===== src/rtl/uart_pkg.sv =====
// rtl/uart_pkg.sv - shared UART timing constants
package uart_pkg;

  localparam int DIV_WIDTH_DEFAULT = 16;
  localparam int MIN_DIV           = 2;

  // Divisors for a 50 MHz clock and 16x oversampling, rounded
  localparam int DIV_9600   = 326;
  localparam int DIV_19200  = 163;
  localparam int DIV_115200 = 27;

  localparam int DEFAULT_DIV = DIV_9600;

endpackage


===== src/rtl/baud_tick_counter.sv =====
// rtl/baud_tick_counter.sv - prescaler plus oversample counter for one timing channel
module baud_tick_counter #(
  parameter int DIV_WIDTH  = 16,
  parameter int OVERSAMPLE = 16
) (
  input  logic                 clk,
  input  logic                 rst_n,
  input  logic                 enable_i,
  input  logic [DIV_WIDTH-1:0] div_i,
  output logic                 sample_tick_o,
  output logic                 mid_tick_o,
  output logic                 end_tick_o
);

  localparam int OS_W = (OVERSAMPLE > 1) ? $clog2(OVERSAMPLE) : 1;
  localparam logic [OS_W-1:0] OS_LAST = OS_W'(OVERSAMPLE - 1);
  localparam logic [OS_W-1:0] OS_MID  = OS_W'(OVERSAMPLE / 2 - 1);

  logic [DIV_WIDTH-1:0] prescale_q, prescale_d, prescale_inc;
  logic [OS_W-1:0]      os_q, os_d;
  logic                 sample_q, sample_d;
  logic                 mid_q, mid_d;
  logic                 end_q, end_d;
  logic                 wrap;

  // Increment-then-compare keeps the wrap test free of a subtractor
  assign prescale_inc = prescale_q + DIV_WIDTH'(1);
  assign wrap         = (prescale_inc == div_i);

  always_comb begin
    prescale_d = '0;
    os_d       = '0;
    sample_d   = 1'b0;
    mid_d      = 1'b0;
    end_d      = 1'b0;
    if (enable_i) begin
      if (wrap) begin
        os_d     = (os_q == OS_LAST) ? '0 : os_q + OS_W'(1);
        sample_d = 1'b1;
        mid_d    = (os_q == OS_MID);
        end_d    = (os_q == OS_LAST);
      end else begin
        prescale_d = prescale_inc;
        os_d       = os_q;
      end
    end
  end

  always_ff @(posedge clk or negedge rst_n) begin
    if (!rst_n) begin
      prescale_q <= '0;
      os_q       <= '0;
      sample_q   <= 1'b0;
      mid_q      <= 1'b0;
      end_q      <= 1'b0;
    end else begin
      prescale_q <= prescale_d;
      os_q       <= os_d;
      sample_q   <= sample_d;
      mid_q      <= mid_d;
      end_q      <= end_d;
    end
  end

  assign sample_tick_o = sample_q;
  assign mid_tick_o    = mid_q;
  assign end_tick_o    = end_q;

endmodule


===== src/rtl/uart_baud_generator.sv =====
// rtl/uart_baud_generator.sv - TX/RX baud tick generator with deferred divisor reload
module uart_baud_generator
  import uart_pkg::*;
#(
  parameter int DIV_WIDTH   = DIV_WIDTH_DEFAULT,
  parameter int OVERSAMPLE  = 16,
  parameter int DEFAULT_DIV = uart_pkg::DEFAULT_DIV
) (
  input  logic                 clk,
  input  logic                 rst_n,
  input  logic [DIV_WIDTH-1:0] divisor,
  input  logic                 divisorLoad,
  input  logic                 txEnable,
  input  logic                 rxEnable,
  output logic                 txBitTick,
  output logic                 rxSampleTick,
  output logic                 rxMidBit,
  output logic                 rxBitEnd,
  output logic                 divPending,
  output logic                 divError
);

  logic [DIV_WIDTH-1:0] active_div_q;
  logic [DIV_WIDTH-1:0] pending_div_q;
  logic                 div_pending_q;
  logic                 div_error_q;
  logic                 load_bad;
  logic                 load_ok;
  logic                 tx_sample_unused;
  logic                 tx_mid_unused;

  assign load_bad = divisorLoad && (divisor < DIV_WIDTH'(MIN_DIV));
  assign load_ok  = divisorLoad && !load_bad;

  // A fresh accepted load takes priority over applying the older pending value
  always_ff @(posedge clk or negedge rst_n) begin
    if (!rst_n) begin
      active_div_q  <= DIV_WIDTH'(DEFAULT_DIV);
      pending_div_q <= '0;
      div_pending_q <= 1'b0;
      div_error_q   <= 1'b0;
    end else begin
      div_error_q <= load_bad;
      if (load_ok) begin
        pending_div_q <= divisor;
        div_pending_q <= 1'b1;
      end else if (div_pending_q && !txEnable && !rxEnable) begin
        active_div_q  <= pending_div_q;
        div_pending_q <= 1'b0;
      end
    end
  end

  baud_tick_counter #(
    .DIV_WIDTH  (DIV_WIDTH),
    .OVERSAMPLE (OVERSAMPLE)
  ) u_tx_counter (
    .clk           (clk),
    .rst_n         (rst_n),
    .enable_i      (txEnable),
    .div_i         (active_div_q),
    .sample_tick_o (tx_sample_unused),
    .mid_tick_o    (tx_mid_unused),
    .end_tick_o    (txBitTick)
  );

  baud_tick_counter #(
    .DIV_WIDTH  (DIV_WIDTH),
    .OVERSAMPLE (OVERSAMPLE)
  ) u_rx_counter (
    .clk           (clk),
    .rst_n         (rst_n),
    .enable_i      (rxEnable),
    .div_i         (active_div_q),
    .sample_tick_o (rxSampleTick),
    .mid_tick_o    (rxMidBit),
    .end_tick_o    (rxBitEnd)
  );

  assign divPending = div_pending_q;
  assign divError   = div_error_q;

endmodule


===== config.mk =====
export PLATFORM = asap7
export DESIGN_NAME = uart_baud_generator
export DESIGN_NICKNAME = d
export VERILOG_FILES = /design/src/rtl/uart_pkg.sv /design/src/rtl/baud_tick_counter.sv /design/src/rtl/uart_baud_generator.sv
export SDC_FILE = /design/constraint.sdc
export NUM_CORES = 1
export LEC_CHECK = 0
export BUFFER_PORTS_ARGS = -buffer_cell BUFx4_ASAP7_75t_R
export CAP_MARGIN = 20
export CORE_AREA = 1 1 17 17.2
export CORNER = BC
export DETAILED_ROUTE_END_ITERATION = 16
export DIE_AREA = 0 0 18 18.2
export PLACE_DENSITY = 0.58
export REMOVE_ABC_BUFFERS = 1
export SLEW_MARGIN = 5
export SYNTH_ARGS = -nofsm -noshare
export SYNTH_HDL_FRONTEND = slang
export SYNTH_HIERARCHICAL = 1
export SYNTH_MINIMUM_KEEP_SIZE = 0
export SYNTH_SLANG_ARGS = --single-unit

===== constraint.sdc =====
# times in ps, capacitances in fF
create_clock -name clk -period 270 [get_ports clk]
set_input_delay 54 -clock clk [delete_from_list [all_inputs] [get_ports clk]]
set_output_delay 54 -clock clk [all_outputs]
set_load 0.5 [all_outputs]

# After elaboration in Yosys (flattened, before gate mapping)

Cells that the tools add are included.

Bits in registers: 78
Bits of input ports: 21
Output and inout port bits: 6
Word-level logic and storage cells: 54

$add $sub $neg: 4
$lt $le $gt $ge: 1
Equal/unequal tests: 7
Multiplexer cells: 20
Bitwise operators: 1
Reductions and logical operators: 9

Operators by type and width:

| kind                    | number |
|---|---|
| $mux W16                | 4 |
| $add A16 B1 Y16 const B | 2 |
| $eq A16 B16 Y1          | 2 |
| $mux W4                 | 6 |
| $lt A16 B2 Y1 const B   | 1 |
| $mux W1                 | 10 |
| $add A4 B1 Y4 const B   | 2 |
| $eq A4 B4 Y1 const B    | 2 |
| $eq A4 B3 Y1 const B    | 1 |
| $logic_and A1 B1 Y1     | 4 |
| $ne A2 B1 Y1 const B    | 2 |
| $logic_not A1 Y1        | 3 |
| $reduce_and A2 Y1       | 1 |
| $reduce_bool A2 Y1      | 1 |
| $not A1 Y1              | 1 |

# Longest topological paths before layout

Depth in word-level cells: 6
Depth in mapped cells: 10
Mapped depth without buffers: 8

# Hierarchy

Netlist, hierarchy kept.

Modules (own cells, without submodules):

| module              | times used | cells an instance | area an instance (sq um) | sequential area each (sq um) |
|---|---|---|---|---|
| baud_tick_counter   | 2          | 166               | 24.188                   | 8.719 |
| uart_baud_generator | 1          | 182               | 27.381                   | 12.889 |

# Worst setup path before layout

Ideal clock, no wire load.

Path kind: register to register
Start: register u_rx_counter.prescale_q[4]
End: register u_rx_counter.os_q[3]
Setup time: 14.9 ps
Data arrival time: 274.5 ps
Required time: 255.1 ps
Setup slack: -19.4 ps
Cell stages (with the launch flop): 9
Path buffers: 1
Clock period less this slack: 289.4 ps
Path through: DFFASRHQNx1 OR5x1 BUFx3 XNOR2x1 XOR2x2 AND5x1 AND5x1 AND3x1 AO32x1

Word-level cells in the longest chain between the ends: 3

RTL lines:

| element                | RTL line                | source |
|---|---|---|
| start, declared        | baud_tick_counter.sv:19 | `logic [DIV_WIDTH-1:0] prescale_q, prescale_d, prescale_inc;` |
| start signal, assigned | baud_tick_counter.sv:57 | `prescale_q <= prescale_d;` |
| $add A16 B1 Y16        | baud_tick_counter.sv:27 | `assign prescale_inc = prescale_q + DIV_WIDTH'(1);` |
| $eq A16 B16 Y1         | baud_tick_counter.sv:28 | `assign wrap = (prescale_inc == div_i);` |
| $ne A2 B1 Y1 (no line) | --                      |  |
| end signal, assigned   | baud_tick_counter.sv:58 | `os_q <= os_d;` |
| end, declared          | baud_tick_counter.sv:20 | `logic [OS_W-1:0] os_q, os_d;` |

Every way passes these cells.
A chain may end at the register's enable or synchronous reset.

# Worst setup path in the final report

Start: register u_rx_counter.prescale_q[2]
End: register u_rx_counter.prescale_q[5]

Word-level cells in the longest chain between the ends: 4

RTL lines:

| element                        | RTL line                | source |
|---|---|---|
| $add A16 B1 Y16 (*)            | baud_tick_counter.sv:27 |  |
| $eq A16 B16 Y1                 | baud_tick_counter.sv:28 |  |
| $mux W16 (*)                   | baud_tick_counter.sv:37 | `if (wrap) begin` |
| $mux W16 (*)                   | baud_tick_counter.sv:36 | `if (enable_i) begin` |
| net u_rx_counter.prescale_d[5] | baud_tick_counter.sv:19 |  |

The timed path passes the listed nets; every way through them passes the cells marked *.

==> out/metrics.sh <==
STATUS='finished, violations left'
VIOLATIONS_IN_THE_FINAL_REPORTS='setup timing'
MAX_CAP_VIOL_COUNT=0
FINISH.CELL_COUNT_WITHOUT_FILLERS=791
TIMING.MAX_SLEW.REL_SLACK_PCT=60.45
VDD_IR_DROP_MAX_V=0.003306
DRT-PASS1-ITER-COUNT=3
TIMING.CLOCK.SKEW_PS=4.632
CTS_HOLD_BUF=0
GRT.TOTAL_USAGE_PCT=5.463
IOPINCOUNT=27
CTS-BUFFERS-INSERTED=9
GRT_SETUP_UNREPAIRED='yes'
NET-SWITCHING-POWER_uW=332.1
GRT_FIRST_PASS_WIRELENGTH_MM=2.338
FINAL_MIN_PERIOD_OVER_CLOCK_PERIOD_PCT=104.3
SYNTH.AVG_CELL_AREA_UM2=0.1471
CLK_LATENCY_PS=50
SEQ_AREA_UM2=29.57
POWER_DENSITY_nW_PER_UM2=10350
SWSHARE_PCT=34.86
CTS_SINKS=78
P_COMB_SHARE_PCT=31.7
NUM_ROWS=59
CLOCK_SHARE_OF_POWER_PCT=33.9
PLACEABLECOREAREA_UM2=253.8
AVGVIACOUNTPERCELL=6.310
TIMING.CRITICAL_PATH.TO_TYPE='flip-flop'
ANTENNA_VIOLATING_NETS_POST_ROUTE=0
DIE_X_UM=18
CTS_TREE='done'
N_FILL_CELL=1170
PLACE.GP.CONGESTION=0.5643
DETAIL_ROUTE.DRC_VIOLATIONS=0
CP-START-KIND='flip-flop'
INITIAL_DRC_COUNT=108
CTS.HTREE.LEVELS=3
WORST_PIN_SLEW_PS=126.6
WIRELENGTH_MM=1.397
FINAL_NET_COUNT=690
YS_WARN_COUNT=34
CTS_ROOT_BUF='BUFx4_ASAP7_75t_R'
CLOCK.FMAX_MHz=3552
POST_SYNTH_INST_COUNT=508
POST_DRT_WL_PER_CELL_UM=1.766
FINALWORSTSETUPSLACK_PS=-11.54
TIMING_WORST_SETUP_PATH_TYPE='reg -> reg'
FLOORPLAN.INITIALDENSITY_PCT=29.45
POWER.SHARE.SEQUENTIAL_PCT=34.5
DR_TOTAL_VIAS=4991
SYN2LAYOUT_AREA_GROWTH_PCT=23.12
POST_SYNTHESIS_CELL_AREA_UM2=74.74
CP_MAX_FO=8
CRITICAL_PATH_AT_PS=327
DIE_AREA_UM2=327.6
OVERFLOW=0
R2R_CELLS=9
HOLD_VIOL_FINAL=0
FIN_HOLD_WS_PS=9.633
LEAKAGE_DISSIPATION_uW=0.05290
PORT_BUFFERS=26
NUMBER_OF_GLOBAL_ROUTE_VIAS_BEFORE_REPAIR=4854
CLOCKBUFFERDEPTH=2
SLEW_VIOLATIONS=0
SETUP_VIOL_COUNT_FINAL=37
DIODES=0
GRT_MAX_DEGREE=41
WORST_SETUP_HOLD_PATH_CLK_SLEW_PS=22
POST-ROUTE-UTIL_PCT=36.26
COMBINED_AREA_OF_THE_MULTI_INPUT_LOGIC_CELLS_UM2=41.98
LAYOUT-DRIVE-GT1-SHARE_PCT=38.48
FP.DIEH_UM=18.20
MIN-DELAY-PATH-CLASS='in -> async'
PLACED_CELLS=757
PLACE.DETAILED.HPWL_MM=1.066
FIN_CRIT_PS=281.5
P_INT_uW=620.4
CP_DATA_REQUIRED_TIME_PS=316
## cell type report
| cell class | instances | share of cell area, % |
|---|---|---|
| clock buffers | 12 | 1.759 |
| clock inverters | 3 | 0.3011 |
| well taps | 118 | 3.740 |
| multi-input cells | 353 | 45.62 |
| flip-flops and latches | 78 | 32.13 |
| repair buffers | 97 | 10.27 |
| inverters | 52 | 2.472 |
| tie cells | 78 | 3.708 |
## power groups by stage
stage	Combinational [uW]	Sequential (uW)	Clock (uW)
floorplan	217	340	0
global placement	283	336	0
detailed placement	286	337	0
CTS	298	329	328
global route	316	330	341
finish	301	328	323
## path summary, 6_finish.rpt
path	slack, ps	from	endpoint
worst min-delay path	10	rst_n	pending_div_q[4]
worst max register to register	-12	u_rx_counter/prescale_q[2]	u_rx_counter/prescale_q[5]
max in group asynchronous	185	rst_n	u_rx_counter/os_q[2]
min in group clk	19	divisor[3]	pending_div_q[3]
worst max-delay path	-12	u_rx_counter/prescale_q[2]	u_rx_counter/prescale_q[5]
worst min register to register	38	pending_div_q[6]	pending_div_q[6]
## what timing repair did
action | in CTS | in global routing
setup buffers | 15 | 4
pin swaps | 22 | 19
gates resized for setup | 12 | 10
endpoints found under the setup margin | 36 | 40
## sequential cells by signal (all words and copies together), names as in the netlist
signal,flops
u_tx_counter/end_tick_o,1
u_rx_counter/end_tick_o,1
u_tx_counter/os_q,4
pending_div_q,16
active_div_q,16
u_tx_counter/prescale_q,16
u_rx_counter/mid_tick_o,1
u_rx_counter/sample_tick_o,1
divPending,1
u_rx_counter/os_q,4
u_rx_counter/prescale_q,16
divError,1
## layout by cell type (no fill, tap or decap), types with 3 or more instances in the layout
master and count:
OR2x2_ASAP7_75t_R 4, XOR2x2_ASAP7_75t_R 24, AOI211x1_ASAP7_75t_R 4, OA21x2_ASAP7_75t_R 5, XNOR2x2_ASAP7_75t_R 18, BUFx6f_ASAP7_75t_R 10, INVx1_ASAP7_75t_R 52, OR5x1_ASAP7_75t_R 11
OR3x1_ASAP7_75t_R 21, AOI21x1_ASAP7_75t_R 3, NAND2x1_ASAP7_75t_R 26, OAI21x1_ASAP7_75t_R 27, AND2x4_ASAP7_75t_R 14, NOR2x1_ASAP7_75t_R 22, NOR3x1_ASAP7_75t_R 4, TIEHIx1_ASAP7_75t_R 78
OR4x1_ASAP7_75t_R 16, BUFx4_ASAP7_75t_R 35, BUFx3_ASAP7_75t_R 61, DFFASRHQNx1_ASAP7_75t_R 78, AND3x1_ASAP7_75t_R 29, AOI221x1_ASAP7_75t_R 16, AND5x1_ASAP7_75t_R 5, NAND3x1_ASAP7_75t_R 4
BUFx12_ASAP7_75t_R 3, AO21x1_ASAP7_75t_R 10, OA31x2_ASAP7_75t_R 4, XNOR2x1_ASAP7_75t_R 6, AO31x2_ASAP7_75t_R 4, AND2x2_ASAP7_75t_R 60, OA211x2_ASAP7_75t_R 5
## metrics by stage
stage,setup WS (ps),area (um^2),setup TNS [ps],power (uW)
after global routing,-17.37,92.01,-421.3,987.0
after global placement,-11.63,86.81,-178.9,619.0
final,-11.54,92.01,-179.1,952.6
after CTS,-10.47,91.08,-154.0,954.6
after floorplan,-54.17,75.87,-1690,557.2
after detailed placement,-12.64,86.81,-226.8,623.2
## metal layers
layer / wire [um] / up-vias / track usage [%] / share of wire, %
M7: 0 / - / 0 / 0
M6: 0 / 0 / 0 / 0
M5: 22 / 0 / 1.388 / 1.6
M4: 70 / 19 / 1.447 / 5.0
M3: 734 / 153 / 11.47 / 53
M2: 570 / 2847 / 12.25 / 41
M1: - / 1972 / - / -
## worst max-delay path, cell delays in order (launching register included)
cell and delay, ps:
DFFASRHQNx1_ASAP7_75t_R 44, OR5x1_ASAP7_75t_R 44, BUFx6f_ASAP7_75t_R 19, OR3x1_ASAP7_75t_R 22, XOR2x2_ASAP7_75t_R 28, XOR2x2_ASAP7_75t_R 20, OR5x1_ASAP7_75t_R 38, OA21x2_ASAP7_75t_R 26
BUFx6f_ASAP7_75t_R 19, AND2x4_ASAP7_75t_R 14
Note: power is estimated with default switching activity, not from simulation.
